$ cat config.mk
export PLATFORM = ihp-sg13g2
export DESIGN_NAME = data_mem_arbiter
export DESIGN_NICKNAME = d
export VERILOG_FILES = /design/src/rtl/data_mem_arbiter.sv
export SDC_FILE = /design/constraint.sdc
export NUM_CORES = 1
export LEC_CHECK = 0
export ABC_AREA = 1
export BUFFER_PORTS_ARGS = -buffer_cell sg13g2_buf_2
export CAP_MARGIN = 20
export CORE_MARGIN = 20
export CORE_UTILIZATION = 49
export DETAILED_ROUTE_END_ITERATION = 8
export PLACE_DENSITY = 0.81
export SYNTH_ARGS = -nofsm -noshare
export SYNTH_HDL_FRONTEND = slang
export SYNTH_SLANG_ARGS = --single-unit
export TNS_END_PERCENT = 20
$ cat constraint.sdc
create_clock -name clk -period 1 [get_ports clk]
set_input_delay 0.1 -clock clk [delete_from_list [all_inputs] [get_ports clk]]
set_output_delay 0.1 -clock clk [all_outputs]
set_load 0.01 [all_outputs]
$ cat src/rtl/data_mem_arbiter.sv
// data_mem_arbiter
//   Two-port (CPU + debug/loader) arbiter in front of a single data memory map.
//   A three-state FSM (IDLE -> ACCESS -> DONE) serves one access at a time.
//   Accesses to registers/IO and all writes complete after FAST_WAIT cycles.
//   SRAM reads (addr >= 0x0060, not IO) complete after SRAM_RD_WAIT cycles.
//   When both ports request, they are served round-robin.
//
// Ports
//   clk, reset_n                      clock, asynchronous active-low reset
//   cpu_req/we/io_only/addr/wdata     CPU request side (level request)
//   cpu_gnt, cpu_done, cpu_rdata      CPU accept pulse, completion pulse, read data
//   dbg_req/we/addr/wdata             debug request side (data space only)
//   dbg_gnt, dbg_done, dbg_rdata      debug accept pulse, completion pulse, read data
//   mem_addr/we/data_in/io_only       memory map request (registered)
//   mem_q                             memory map read data
//   busy                              high whenever the FSM is not IDLE
module data_mem_arbiter #(
  parameter int unsigned SRAM_RD_WAIT = 3,
  parameter int unsigned FAST_WAIT    = 1
) (
  input  logic        clk,
  input  logic        reset_n,
  input  logic        cpu_req,
  input  logic        cpu_we,
  input  logic        cpu_io_only,
  input  logic [15:0] cpu_addr,
  input  logic [7:0]  cpu_wdata,
  output logic        cpu_gnt,
  output logic        cpu_done,
  output logic [7:0]  cpu_rdata,
  input  logic        dbg_req,
  input  logic        dbg_we,
  input  logic [15:0] dbg_addr,
  input  logic [7:0]  dbg_wdata,
  output logic        dbg_gnt,
  output logic        dbg_done,
  output logic [7:0]  dbg_rdata,
  output logic [15:0] mem_addr,
  output logic        mem_we,
  output logic [7:0]  mem_data_in,
  output logic        mem_io_only,
  input  logic [7:0]  mem_q,
  output logic        busy
);

  typedef enum logic [1:0] {
    IDLE   = 2'd0,
    ACCESS = 2'd1,
    DONE   = 2'd2
  } state_t;

  // Counter load values are the wait count minus one: the counter reaching
  // zero marks the last ACCESS cycle.
  localparam logic [2:0]  FAST_LOAD = 3'(FAST_WAIT - 1);
  localparam logic [2:0]  SRAM_LOAD = 3'(SRAM_RD_WAIT - 1);
  localparam logic [15:0] SRAM_BASE = 16'h0060;

  state_t      state_r;
  logic [2:0]  cnt_r;
  logic        last_dbg_r;   // 1: debug port was granted most recently
  logic        owner_dbg_r;  // 1: in-flight access belongs to debug port
  logic        read_r;       // in-flight access is a read

  logic        any_req_s;
  logic        sel_dbg_s;
  logic        sel_we_s;
  logic        sel_io_s;
  logic [15:0] sel_addr_s;
  logic [7:0]  sel_wdata_s;
  logic [2:0]  sel_load_s;

  // Only SRAM reads use the slow timing; every write, every IO access and the
  // register window below SRAM_BASE complete on the fast path.
  function automatic logic [2:0] wait_load(input logic we, input logic io,
                                           input logic [15:0] addr);
    logic [2:0] load;
    if (we || io || (addr < SRAM_BASE)) begin
      load = FAST_LOAD;
    end else begin
      load = SRAM_LOAD;
    end
    return load;
  endfunction

  // Winner selection and wait-count lookup for the request being sampled.
  always_comb begin
    any_req_s   = cpu_req | dbg_req;
    sel_dbg_s   = 1'b0;
    sel_we_s    = cpu_we;
    sel_io_s    = cpu_io_only;
    sel_addr_s  = cpu_addr;
    sel_wdata_s = cpu_wdata;
    // Debug wins when alone, or on contention when the CPU was granted last.
    if (dbg_req && (!cpu_req || !last_dbg_r)) begin
      sel_dbg_s   = 1'b1;
      sel_we_s    = dbg_we;
      sel_io_s    = 1'b0;
      sel_addr_s  = dbg_addr;
      sel_wdata_s = dbg_wdata;
    end else begin
      sel_dbg_s   = 1'b0;
    end
    sel_load_s = wait_load(sel_we_s, sel_io_s, sel_addr_s);
  end

  // Arbitration FSM with registered handshake and memory-map outputs.
  always_ff @(posedge clk or negedge reset_n) begin
    if (!reset_n) begin
      state_r     <= IDLE;
      cnt_r       <= 3'd0;
      last_dbg_r  <= 1'b1;
      owner_dbg_r <= 1'b0;
      read_r      <= 1'b0;
      cpu_gnt     <= 1'b0;
      cpu_done    <= 1'b0;
      cpu_rdata   <= 8'h00;
      dbg_gnt     <= 1'b0;
      dbg_done    <= 1'b0;
      dbg_rdata   <= 8'h00;
      mem_addr    <= 16'h0000;
      mem_we      <= 1'b0;
      mem_data_in <= 8'h00;
      mem_io_only <= 1'b0;
      busy        <= 1'b0;
    end else begin
      // Pulses default low; mem_we is only ever high in the first ACCESS cycle.
      cpu_gnt  <= 1'b0;
      dbg_gnt  <= 1'b0;
      cpu_done <= 1'b0;
      dbg_done <= 1'b0;
      mem_we   <= 1'b0;
      case (state_r)
        IDLE: begin
          if (any_req_s) begin
            state_r     <= ACCESS;
            busy        <= 1'b1;
            cnt_r       <= sel_load_s;
            last_dbg_r  <= sel_dbg_s;
            owner_dbg_r <= sel_dbg_s;
            read_r      <= ~sel_we_s;
            mem_addr    <= sel_addr_s;
            mem_we      <= sel_we_s;
            mem_data_in <= sel_wdata_s;
            mem_io_only <= sel_io_s;
            if (sel_dbg_s) begin
              dbg_gnt <= 1'b1;
            end else begin
              cpu_gnt <= 1'b1;
            end
          end else begin
            state_r <= IDLE;
            busy    <= 1'b0;
          end
        end
        ACCESS: begin
          if (cnt_r == 3'd0) begin
            if (read_r) begin
              if (owner_dbg_r) begin
                dbg_rdata <= mem_q;
              end else begin
                cpu_rdata <= mem_q;
              end
            end
            if (owner_dbg_r) begin
              dbg_done <= 1'b1;
            end else begin
              cpu_done <= 1'b1;
            end
            state_r <= DONE;
          end else begin
            cnt_r <= cnt_r - 3'd1;
          end
        end
        DONE: begin
          // Requests are ignored here; a held request re-arbitrates in IDLE.
          state_r <= IDLE;
          busy    <= 1'b0;
        end
        default: begin
          state_r <= IDLE;
          busy    <= 1'b0;
        end
      endcase
    end
  end

endmodule

$ cat ihp-sg13g2_excerpts/config.mk
# From ihp-sg13g2/config.mk (excerpt)
# A value set with ?= is a default, which the design's own settings replace.
export DONT_USE_CELLS += \
sg13g2_lgcp_1 \
sg13g2_sighold \
sg13g2_slgcp_1 \
sg13g2_dfrbp_2
export IO_PLACER_V ?= Metal2
export IO_PLACER_H ?= Metal3
export MIN_ROUTING_LAYER    ?= Metal2
export MAX_ROUTING_LAYER    ?= Metal5
$ cat ihp-sg13g2_excerpts/tech.lef
# From ihp-sg13g2/lef/sg13g2_tech.lef (excerpt)
LAYER Metal1
  TYPE ROUTING ;
  DIRECTION HORIZONTAL ;
  PITCH 0.42 ;
  WIDTH 0.16 ;
END Metal1
LAYER Metal2
  TYPE ROUTING ;
  DIRECTION VERTICAL ;
  PITCH 0.48 ;
  WIDTH 0.20 ;
END Metal2
LAYER Metal3
  TYPE ROUTING ;
  DIRECTION HORIZONTAL ;
  PITCH 0.42 ;
  WIDTH 0.20 ;
END Metal3
LAYER Metal4
  TYPE ROUTING ;
  DIRECTION VERTICAL ;
  PITCH 0.48 ;
  WIDTH 0.20 ;
END Metal4
LAYER Metal5
  TYPE ROUTING ;
  DIRECTION HORIZONTAL ;
  PITCH 0.42 ;
  WIDTH 0.20 ;
END Metal5
# From ihp-sg13g2/lef/sg13g2_stdcell.lef (excerpt)
SITE CoreSite
  CLASS CORE ;
  SIZE 0.48 BY 3.78 ;
END CoreSite
$ cat ihp-sg13g2_excerpts/setRC.tcl
# From ihp-sg13g2/setRC.tcl (excerpt)
# kohm/um and pF/um, for estimates until the routed wires are extracted.
set_layer_rc -layer Metal2 -resistance 2.53519E-03 -capacitance 1.69121E-04
set_layer_rc -layer Metal3 -resistance 1.54329E-03 -capacitance 1.82832E-04
set_layer_rc -layer Metal4 -resistance 6.31424E-04 -capacitance 1.66454E-04
set_layer_rc -layer Metal5 -resistance 6.84051E-04 -capacitance 8.57431E-05
set_wire_rc -signal -resistance 2.07259E-03 -capacitance 1.73072E-04
set_wire_rc -clock -resistance 2.48603E-03 -capacitance 1.44812E-04
$ cat ihp-sg13g2_excerpts/cells.lib
/* Parts of the Liberty data used for synthesis and timing (excerpt, values as in the source). It
   holds, for a selection of cell families, the type with the most total area after synthesis of run
   1. It also covers part of the worst setup path after layout of run 1. Some of that path's arcs
   have their delay table, with only the index points near the path's slews and loads. Further
   tables are examples, with their first few index points only. Other cells, attributes and tables
   are omitted. */
/* ihp-sg13g2/lib/sg13g2_stdcell_typ_1p20V_25C.lib */
library (sg13g2_stdcell_typ_1p20V_25C) {
  delay_model : table_lookup;
  capacitive_load_unit (1,pf);
  leakage_power_unit : "1pW";
  time_unit : "1ns";
  voltage_unit : "1V";
  nom_temperature : 25;
  nom_voltage : 1.2;
  operating_conditions (sg13g2_stdcell_typ_1p20V_25C) {
    process : 1;
    temperature : 25;
    voltage : 1.2;
  }
  lu_table_template (TIMING_DELAY_7x7ds1) {
    variable_1 : input_net_transition;
    variable_2 : total_output_net_capacitance;
  }
  power_lut_template (passive_POWER_7x1ds1) {
    variable_1 : input_transition_time;
  }
  cell (sg13g2_a21oi_1) {
    area : 9.072;
    cell_leakage_power : 114.477;
    pin (Y) {
      direction : "output";
      function : "!((A1*A2)+B1)";
    }
    pin (A1) {
      direction : "input";
      capacitance : 0.00301392;
    }
    pin (A2) {
      direction : "input";
      capacitance : 0.00304949;
    }
    pin (B1) {
      direction : "input";
      capacitance : 0.00287829;
    }
  }
  cell (sg13g2_buf_8) {
    area : 23.5872;
    pin (X) {
      direction : "output";
      function : "A";
      timing () {
        related_pin : "A";
        timing_sense : positive_unate;
        timing_type : combinational;
        cell_fall (TIMING_DELAY_7x7ds1) {
          index_1 ("0.0966, 0.174, 0.3294");
          index_2 ("0.001, 0.1872");
          values ( \
            "0.100198, 0.166951", \
            "0.124937, 0.193854", \
            "0.160674, 0.234479" \
          );
        }
      }
    }
    pin (A) {
      direction : "input";
      capacitance : 0.00856578;
    }
  }
  cell (sg13g2_dfrbpq_1) {
    area : 48.9888;
    cell_leakage_power : 510.516;
    pin (Q) {
      direction : "output";
      function : "IQ";
      timing () {
        related_pin : "CLK";
        timing_sense : non_unate;
        timing_type : rising_edge;
        cell_rise (TIMING_DELAY_7x7ds1) {
          index_1 ("0.0186, 0.0966");
          index_2 ("0.001, 0.0234");
          values ( \
            "0.156312, 0.221556", \
            "0.193883, 0.259702" \
          );
        }
      }
    }
    pin (CLK) {
      direction : "input";
      capacitance : 0.00276968;
      internal_power () {
        rise_power (passive_POWER_7x1ds1) {
          index_1 ("0.0186, 0.0966, 0.174");
          values ( \
            "0.0110468, 0.0106605, 0.0106869" \
          );
        }
      }
    }
    pin (D) {
      direction : "input";
      capacitance : 0.00141962;
    }
    pin (RESET_B) {
      direction : "input";
      capacitance : 0.00508666;
    }
    ff (IQ,IQN) {
      clear : "RESET_B'";
      clocked_on : "CLK";
      next_state : "D";
    }
  }
  cell (sg13g2_inv_2) {
    area : 7.2576;
    pin (Y) {
      direction : "output";
      function : "!(A)";
      timing () {
        related_pin : "A";
        timing_sense : negative_unate;
        timing_type : combinational;
        cell_fall (TIMING_DELAY_7x7ds1) {
          index_1 ("0.0186, 0.0966");
          index_2 ("0.001, 0.0468");
          values ( \
            "0.0173028, 0.0716669", \
            "0.0342181, 0.117249" \
          );
        }
      }
    }
    pin (A) {
      direction : "input";
      capacitance : 0.00567488;
    }
  }
  cell (sg13g2_nand2_1) {
    area : 7.2576;
    cell_leakage_power : 81.2456;
    pin (Y) {
      direction : "output";
      function : "!(A*B)";
    }
    pin (A) {
      direction : "input";
      capacitance : 0.00288593;
    }
    pin (B) {
      direction : "input";
      capacitance : 0.00297812;
    }
  }
  cell (sg13g2_nand2_2) {
    area : 10.8864;
    pin (Y) {
      direction : "output";
      function : "!(A*B)";
      timing () {
        related_pin : "A";
        timing_sense : negative_unate;
        timing_type : combinational;
        cell_rise (TIMING_DELAY_7x7ds1) {
          index_1 ("0.0186, 0.0966");
          index_2 ("0.001, 0.0468");
          values ( \
            "0.0204448, 0.0866931", \
            "0.0389719, 0.129352" \
          );
        }
      }
    }
    pin (A) {
      direction : "input";
      capacitance : 0.00559162;
    }
    pin (B) {
      direction : "input";
      capacitance : 0.00571313;
    }
  }
  cell (sg13g2_o21ai_1) {
    area : 9.072;
    pin (Y) {
      direction : "output";
      function : "!((A1+A2)*B1)";
      timing () {
        related_pin : "A1";
        timing_sense : negative_unate;
        timing_type : combinational;
        cell_rise (TIMING_DELAY_7x7ds1) {
          index_1 ("0.0186, 0.0966");
          index_2 ("0.001, 0.0234");
          values ( \
            "0.0668415, 0.223627", \
            "0.0953483, 0.256032" \
          );
        }
      }
    }
    pin (A1) {
      direction : "input";
      capacitance : 0.00337155;
    }
    pin (A2) {
      direction : "input";
      capacitance : 0.0033406;
    }
    pin (B1) {
      direction : "input";
      capacitance : 0.00320963;
    }
  }
}
After elaboration in Yosys (flattened, before gate mapping). Cells that the tools add are included.

Flip-flop bits (word level): 55. Bits in latches: 0. Bits in writable memories: 0. Bits in read-only memories: 0. Input bits: 63. Output and inout bits: 47. Word-level logic and storage cells: 66. Memories: 0.

$add $sub $neg: 1. $mul: 0. Divide/modulo/power cells: 0. Magnitude comparators: 1. Equality and inequality tests: 4. Shifts and indexed selects: 0. Multiplexer cells: 28. Bitwise logic cells: 3. Reduce and logical (&&, ||, !) cells: 13.

Operators by type and width (number): 1-bit two-way mux (19); 16-bit by 7-bit less-than comparator with 1-bit output (second input constant) (1); 16-bit two-way mux (1); 8-bit two-way mux (1); 4-bit AND reduction (2); 3-bit two-way mux (2); 2-bit inequality test (second input constant) (3); 3-bit one-hot mux with 2 select lines (1); 2-bit two-way mux (2); 2-bit one-hot mux with 2 select lines (1); 3-bit logical NOT (1); 1-bit logical OR (3); 3-bit AND reduction (1); 3-bit by 1-bit subtractor with 3-bit output (second input constant) (1); 2-bit by 1-bit == test with 1-bit output (second input constant) (1); 1-bit logical NOT (2); 2-bit logical NOT (1); 1-bit inverter (2); 1-bit one-hot mux with 2 select lines (1); 2-bit AND reduction (1); 2-bit nonzero test (1); 1-bit logical AND (1); 1-bit OR (1).

Logic depth before layout (Yosys ltp). Gate-level depths: netlist of run 1.

Depth in word-level cells: 9. Mapped depth: 12. Gate-level depth less buffers: 11.

Worst setup path after synthesis of run 1. OpenSTA, ideal clock, no wires.

Path type: reg-to-reg. Start: register last_dbg_r. End: register cnt_r[1]. Library setup time: 0.122 ns. Data arrival time: 0.805 ns. Required time: 0.878 ns. Setup slack: 0.072 ns. Cell stages (with the launch flop): 13. Buffers on the path: 1. Period minus slack after synthesis: 0.928 ns. Path through: dfrbpq_1 -> inv_2 -> nand2_2 -> nand2_2 -> buf_8 -> nand2_1 -> nand2_1 -> nor2_1 -> nand2_1 -> nor2_1 -> nand2_1 -> nand2_1 -> a21oi_1.

Longest elaborated chain between the ends: 9. Elaborated cells between the ends (all ways): 12. Classes of those cells: order compare: 1; mux: 6; reduce/logical: 5.

RTL lines: start, declared (line 60) `logic last_dbg_r;`; start signal, assigned (line 138) `last_dbg_r <= sel_dbg_s;`; 1-bit logical NOT (*) (line 94) `if (dbg_req && (!cpu_req || !last_dbg_r)) begin`; 1-bit logical OR (*) (line 94); 1-bit logical AND (*) (line 94); 16-bit two-way mux / 1-bit two-way mux (equally long branches) (line 94); 16-bit by 7-bit less-than comparator with 1-bit output / 1-bit logical OR (equally long branches) (line 77) `if (we || io || (addr < SRAM_BASE)) begin`; 1-bit logical OR (*) (line 77); 2-bit two-way mux (*) (line 77); 3-bit two-way mux (*) (line 134) `if (any_req_s) begin`; 3-bit one-hot mux with 2 select lines (*) (line 132) `case (state_r)`; end signal, assigned (line 137) `cnt_r <= sel_load_s;`; end signal, assigned (line 171) `cnt_r <= cnt_r - 3'd1;`; end, declared (line 59) `logic [2:0] cnt_r;`.

Mark *: on every way between the ends. The rest lies on a longest branch, timed or not. The select of a mux whose other input is x is not followed. A chain may end at the register's enable or synchronous reset.

Worst setup path after layout of run 1. Ends and elaborated chain as after synthesis.

Use of the excerpt's cells after synthesis of run 1.
Instances and area: dfrbpq_1 (number 55, area of all instances 2694.4 um2); nand2_1 (number 55, area of all instances 399.2 um2); a21oi_1 (number 23, area of all instances 208.7 um2); o21ai_1 (number 22, area of all instances 199.6 um2); buf_8 (number 3, area of all instances 70.8 um2); nand2_2 (number 4, area of all instances 43.5 um2); inv_2 (number 4, area of all instances 29.0 um2); types not in the excerpt (18) (number 99, area of all instances 885.0 um2); total (number 265, area of all instances 4530.1 um2).

Cell delays on the worst setup path of the routed design of run 1. Loads are pin plus wire capacitance. Wire resistance can move a delay away from a plain table lookup.

Path type: reg-to-reg. Clock arrival at the launching flip-flop: 0.2317 ns.

Arcs: dfrbpq_1 (timing arc CLK -> Q, edge in and out rise -> rise, input wire delay 0.0000 ns, input slew 0.0508 ns, load 0.0109 pF, cell delay 0.2007 ns, arrival at the output 0.4325 ns); inv_2 (timing arc A -> Y, edge in and out rise -> fall, input wire delay 0.0001 ns, input slew 0.0535 ns, load 0.0158 pF, cell delay 0.0464 ns, arrival at the output 0.4790 ns); nand2_2 (timing arc A -> Y, edge in and out fall -> rise, input wire delay 0.0003 ns, input slew 0.0352 ns, load 0.0140 pF, cell delay 0.0445 ns, arrival at the output 0.5238 ns); nand2_2 (timing arc A -> Y, edge in and out rise -> fall, input wire delay 0.0002 ns, input slew 0.0440 ns, load 0.0310 pF, cell delay 0.1047 ns, arrival at the output 0.6286 ns); buf_8 (timing arc A -> X, edge in and out fall -> fall, input wire delay 0.0004 ns, input slew 0.1038 ns, load 0.0358 pF, cell delay 0.1149 ns, arrival at the output 0.7440 ns); o21ai_1 (timing arc A1 -> Y, edge in and out fall -> rise, input wire delay 0.0004 ns, input slew 0.0308 ns, load 0.0104 pF, cell delay 0.1376 ns, arrival at the output 0.8819 ns); nand2_1 (timing arc A -> Y, edge in and out rise -> fall, input wire delay 0.0001 ns, input slew 0.1335 ns, load 0.0107 pF, cell delay 0.1123 ns, arrival at the output 0.9944 ns); nor2_2 (timing arc A -> Y, edge in and out fall -> rise, input wire delay 0.0002 ns, input slew 0.0883 ns, load 0.0114 pF, cell delay 0.0941 ns, arrival at the output 1.0887 ns); nand2_2 (timing arc A -> Y, edge in and out rise -> fall, input wire delay 0.0002 ns, input slew 0.0729 ns, load 0.0068 pF, cell delay 0.0569 ns, arrival at the output 1.1457 ns); nand2_2 (timing arc A -> Y, edge in and out fall -> rise, input wire delay 0.0000 ns, input slew 0.0413 ns, load 0.0071 pF, cell delay 0.0356 ns, arrival at the output 1.1813 ns); a21oi_2 (timing arc A1 -> Y, edge in and out rise -> fall, input wire delay 0.0001 ns, input slew 0.0327 ns, load 0.0022 pF, cell delay 0.0437 ns, arrival at the output 1.2251 ns).

Data arrival time: 1.2251 ns. Required time: 1.1174 ns. Setup slack: -0.1077 ns.

==> results of run 1 <==
## cell families after synthesis
group | count (synthesis) | synth area share
AOI/OAI and AO/OA | 61 | 0.130
buffers and inverters | 46 | 0.0801
DFF | 55 | 0.595
and+or+nand+nor | 97 | 0.171
muxes | 6 | 0.0240
## metrics by stage
step / utilization / TNS, ns / total power (µW) / area [µm²]
final: 0.692 / -0.109 / 8210 / 6000
after floorplan: - / 0 / 6080 / 4530
after global routing: 0.692 / -0.307 / 8650 / 6000
after CTS: 0.676 / -0.0518 / 8120 / 5860
after detailed placement: 0.657 / -0.243 / 7340 / 5690
after global placement: 0.657 / 0 / 7230 / 5690
## repair_timing
action,CTS,global route
resized for setup,4,27
pin swaps,1,7
setup buffers,2,4
endpoints found under the setup margin,9,38
## cell usage in the layout, fill, tap and decap left out
cell        n
buf_2     119
dfrbpq_1   53
nand2_1    47
inv_1      28
buf_1      23
o21ai_1    22
a21oi_1    20
buf_4      15
nand2_2    12
a22oi_1    12
nor2_1     10
nand3_1     9
nor2_2      7
nand2b_1    7
mux2_1      6
inv_2       4
a21oi_2     4
buf_8       4
a21o_1      3
inv_4       2
dfrbpq_2    2
nor3_2      1
and2_2      1
and2_1      1
nor2b_1     1
nor3_1      1
## cell type report
| class | instances | area [µm²] |
|---|---|---|
| flip-flops and latches | 55 | 2700 |
| fillers | 446 | 2670 |
| multi-input cells | 164 | 1540 |
| repair buffers | 152 | 1430 |
| inverters | 33 | 198 |
| clock buffers | 9 | 131 |
| clock inverters | 1 | 5.44 |
## final timing paths
kind / start / end / cells after the start
min: dbg_wdata[2] / mem_data_in[2]$_DFFE_PN0P_ / 3
min in group asynchronous: reset_n / cnt_r[0]$_DFFE_PN0P_ / 1
min reg2reg: cnt_r[2]$_DFFE_PN0P_ / cnt_r[2]$_DFFE_PN0P_ / 2
max reg2reg: last_dbg_r$_DFFE_PN1P_ / cnt_r[1]$_DFFE_PN0P_ / 10
max in group asynchronous: reset_n / mem_data_in[5]$_DFFE_PN0P_ / 3
max: last_dbg_r$_DFFE_PN1P_ / cnt_r[1]$_DFFE_PN0P_ / 10
## worst max-delay path, stage by stage (launching register included)
cell and delay, ns:
dfrbpq_1 0.20, inv_2 0.05, nand2_2 0.04, nand2_2 0.10, buf_8 0.11, o21ai_1 0.14, nand2_1 0.11, nor2_2 0.09
nand2_2 0.06, nand2_2 0.04, a21oi_2 0.04
## sequential cells by signal, indices dropped and copies added, names as in the netlist, 2 cells and up
signal and count:
dbg_rdata 8, cpu_rdata 8, mem_data_in 8, cnt_r 3
state_r 2, mem_addr 16
## report_power, final
| part | internal (µW) | switching, µW |
|---|---|---|
| logic | 1270 | 1450 |
| clock network | 335 | 431 |
| registers | 4390 | 331 |
## routing by layer
| layer | GRT usage | wire length (µm) | vias up |
|---|---|---|---|
| Metal3 | 0.104 | 3910 | 49 |
| Metal1 | - | - | 1201 |
| Metal4 | 0.00181 | 338 | 3 |
| Metal5 | 0 | 14 | - |
| Metal2 | 0.221 | 6180 | 995 |
==> impl_metrics.ini, run 1 <==
[timing]
finalCritPeriodShare = 1.11
fmax_mhz = 903
final_max_slew_viol_count = 0
period_minus_slack_ns = 1.11
fin_ws_ns = -0.108
max_slew.worst_pin.slew_ns = 0.217
hold_viol_final = 0
setup_viol = 2
slew_headroom = 0.913
drv_fanout = 0
whs_ns = 0.0383
clock-skew-final_ns = 0.00515
rsz0062_at_grt = yes

[clock_tree]
clkTransAtPathRegs_ns = 0.05
cts_tree = built
cts_htree_levels = 3
cts_buffers = 9
numClockSinks = 55
cts_hold_buffers = 0
cts_root_buf = buf_4
clock_path_buffers = 2
clk_latency_ns = 0.23

[setup_path]
critPathLaunchType = flop
cp.required_ns = 1.12
rrSetupSlack_ns = -0.11
cp.arrival_ns = 1.23
crit_type = reg2reg
cp-end-kind = flop
critPathMaxFanout = 8

[place]
dp_cells = 400
dp_slack_ns = -0.0453
hpwl_um = 8680
gp_congestion = 0.557
io_buffers = 109

[route]
post_drt_wl_per_cell_um = 25.2
vias = 2248
drt-initial-drc-count = 105
avgViaCountPerCell = 5.43
final_antenna_net_count = 0
routed_wl_um = 10400
drc_errors = 0
firstDrtPassIters = 4

[synth]
synth_fp_nets = 328
yosys_warnings = 1
ys_seq_area_frac = 0.595
synthCells = 265
synth_top_flop_cell = dfrbpq_1
synth_top_area_cell = dfrbpq_1
ys_ff_latch = 55
yosys-top-cells-area = dfrbpq_1, nand2_1, a21oi_1
synth_top_area_share = 0.595
synth_area_per_cell_um2 = 17.1
yosysUniqueCellTypes = 25
synth_commonest_cells = dfrbpq_1, nand2_1, inv_1
synthesis.area_mm2 = 0.00453

[floorplanning]
die_w_um = 136
initial_core_util = 0.523
nWellTaps = 0
num_rows = 24
core_area_mm2 = 0.00867
die_y_um = 136
io_pins = 110
die_area_mm2 = 0.0185

[outcome]
status = finished, violations left
violations = negative setup slack

[cells_and_area]
diodes = 0
syn_to_final_growth_pct = 32.4
drive_above_1_share = 0.413
nets = 478
final_cells = 414

[global_route]
grt_max_degree = 9
grt_pass1_vias = 2236
antenna_found_initial = 0
grt_pass1_wl_um = 15400
track_usage = 0.0781
overflow = 0

[pwr]
leakage_uw = 0.204
power_density_mw_per_mm2 = 1370
ir_worst_vdd_uv = 19800

[job]
drv_cap = 0

[worst_hold_path]
min_path_type = in2reg
Note: power is estimated with default switching activity, not from simulation.
==> run 2: changes to the inputs <==
--- a/config.mk
+++ b/config.mk
@@ -8,10 +8,12 @@
 export ABC_AREA = 1
 export BUFFER_PORTS_ARGS = -buffer_cell sg13g2_buf_2
 export CAP_MARGIN = 20
+export CORE_ASPECT_RATIO = 1.4
 export CORE_MARGIN = 20
 export CORE_UTILIZATION = 49
 export DETAILED_ROUTE_END_ITERATION = 8
 export PLACE_DENSITY = 0.81
+export REMOVE_ABC_BUFFERS = 1
 export SYNTH_ARGS = -nofsm -noshare
 export SYNTH_HDL_FRONTEND = slang
 export SYNTH_SLANG_ARGS = --single-unit
==> impl_metrics.ini, run 2 (synthesized netlist as in run 1, its figures left out) <==
[outcome]
status = finished, violations left
violations = negative setup slack

[route]
vias = 2243
routed_wl_um = 10200
drc_errors = 0
wl_metal2_um = 5450
final_antenna_net_count = 0
drt-initial-drc-count = 83
avgViaCountPerCell = 5.32
firstDrtPassIters = 4
post_drt_wl_per_cell_um = 24.1
routed-wl-metal3_um = 4530
metal4_wirelength_um = 181

[floorplanning]
die_area_mm2 = 0.0186
initial_core_util = 0.513
io_pins = 110
die_w_um = 121
nWellTaps = 0
num_rows = 29
core_area_mm2 = 0.00884
die_y_um = 154

[timing]
slew_headroom = 0.911
clock-skew-final_ns = 0.00490
fmax_mhz = 965
max_slew.worst_pin.slew_ns = 0.223
hold_viol_final = 0
setup_viol = 1
finalCritPeriodShare = 1.04
period_minus_slack_ns = 1.04
fin_ws_ns = -0.0359
drv_fanout = 0
whs_ns = 0.0388
final_max_slew_viol_count = 0
rsz0062_at_grt = yes

[pwr]
leakage_uw = 0.219
power_density_mw_per_mm2 = 1360
ir_worst_vdd_uv = 14100

[cells_and_area]
diodes = 0
syn_to_final_growth_pct = 33.8
largest_reg_flops = 16
nets = 486
final_cell_mix = buf_2, dfrbpq_1, nand2_1
drive_above_1_share = 0.396
final_common_cell = buf_2
top_register = mem_addr

[place]
gp_congestion = 0.568
dp_slack_ns = -0.0383
io_buffers = 109
hpwl_um = 8250

[setup_path]
crit_type = reg2reg
cp.arrival_ns = 1.15
r2r_cells = 12
critPathMaxStageDelay_ns = 0.21
path_cells = inv_4, nand2_2, nand2_2, buf_8, nand2_1, nand2_2, nor2_2, nand2_2, nor2_2, nand2_1, nand2_1, a21oi_1
rrSetupSlack_ns = -0.04
cp_slowest_cell = dfrbpq_2
critPathLaunchType = flop
cp-end-kind = flop
crit_path_frequent_cell = nand2_2
critPathMaxFanout = 5
regToRegStartpoint = last_dbg_r$_DFFE_PN1P_
reg2reg_to = cnt_r[1]$_DFFE_PN0P_
cp.required_ns = 1.12

[job]
drv_cap = 0

[clock_tree]
cts_hold_buffers = 0
clk_latency_ns = 0.23
clkTransAtPathRegs_ns = 0.05
cts_root_buf = buf_4
clock_path_buffers = 2
numClockSinks = 55
cts_buffers = 9
cts_htree_levels = 3
cts_tree = built

[global_route]
antenna_found_initial = 0
grt_pass1_vias = 2360
grt_max_degree = 9
grt_pass1_wl_um = 15000
overflow = 0
track_usage = 0.0736

[worst_hold_path]
hold_start = dbg_wdata[2]
whs_path_depth = 3
hold_end = mem_data_in[2]$_DFFE_PN0P_
min_path_type = in2reg
==> run 2: power by group <==
group	switching (µW)	internal, µW
registers	348	4390
clock network	438	335
logic	1430	1300
==> run 2: layer usage <==
metal   vias to the layer above  share of wire  global-route usage
Metal4                        0          0.018             0.00150
Metal5                        -              0                   0
Metal2                      989           0.54               0.175
Metal3                       37           0.45               0.123
Metal1                     1217              -                   -
==> run 2: cell type report <==
class                   count  area (µm²)
clock buffers               9         131
clock inverters             1        5.44
fillers                   416        2780
inverters                  33         201
multi-input cells         164        1530
flip-flops and latches     55        2700
repair buffers            160        1500
==> run 2: how the worst max path moves through the flow <==
| stage | from | endpoint | slack, ns | cells after the start |
|---|---|---|---|---|
| finish | last_dbg_r$_DFFE_PN1P_ | cnt_r[1]$_DFFE_PN0P_ | -0.04 | 12 |
| global placement | last_dbg_r$_DFFE_PN1P_ | mem_addr[3]$_DFFE_PN0P_ | 0.01 | 8 |
| detailed placement | last_dbg_r$_DFFE_PN1P_ | mem_data_in[0]$_DFFE_PN0P_ | -0.04 | 8 |
| global route | last_dbg_r$_DFFE_PN1P_ | cnt_r[1]$_DFFE_PN0P_ | -0.1 | 12 |
| floorplan | dbg_req | read_r$_DFFE_PN0P_ | -0.79 | 4 |
| CTS | last_dbg_r$_DFFE_PN1P_ | cnt_r[1]$_DFFE_PN0P_ | -0.006 | 11 |
==> run 2: through the flow <==
step	TNS [ns]	area (µm²)	util	std cells	power, µW
global route	-0.635	6060	0.686	422	8680
detailed placement	-0.173	5690	0.643	401	7310
global placement	0	5690	0.643	401	7210
CTS	-0.00610	5840	0.661	412	8090
finish	-0.0359	6060	0.686	422	8240
floorplan	-15.88	4370	-	252	5980
==> run 2: repair_timing <==
action	4_1_cts	5_1_grt
setup buffers	1	10
pin swaps	1	11
endpoints found under the setup margin	14	24
hold endpoints to repair	0	0
resized for setup	4	31
==> run 2: worst max-delay path: cells and delay by family (launching register included) <==
| family | cells | cell delay, ns |
|---|---|---|
| AND/OR/NAND/NOR | 9 | 0.54 |
| buffers and inverters | 2 | 0.14 |
| AO/OA/AOI/OAI | 1 | 0.05 |
| flip-flops | 1 | 0.21 |
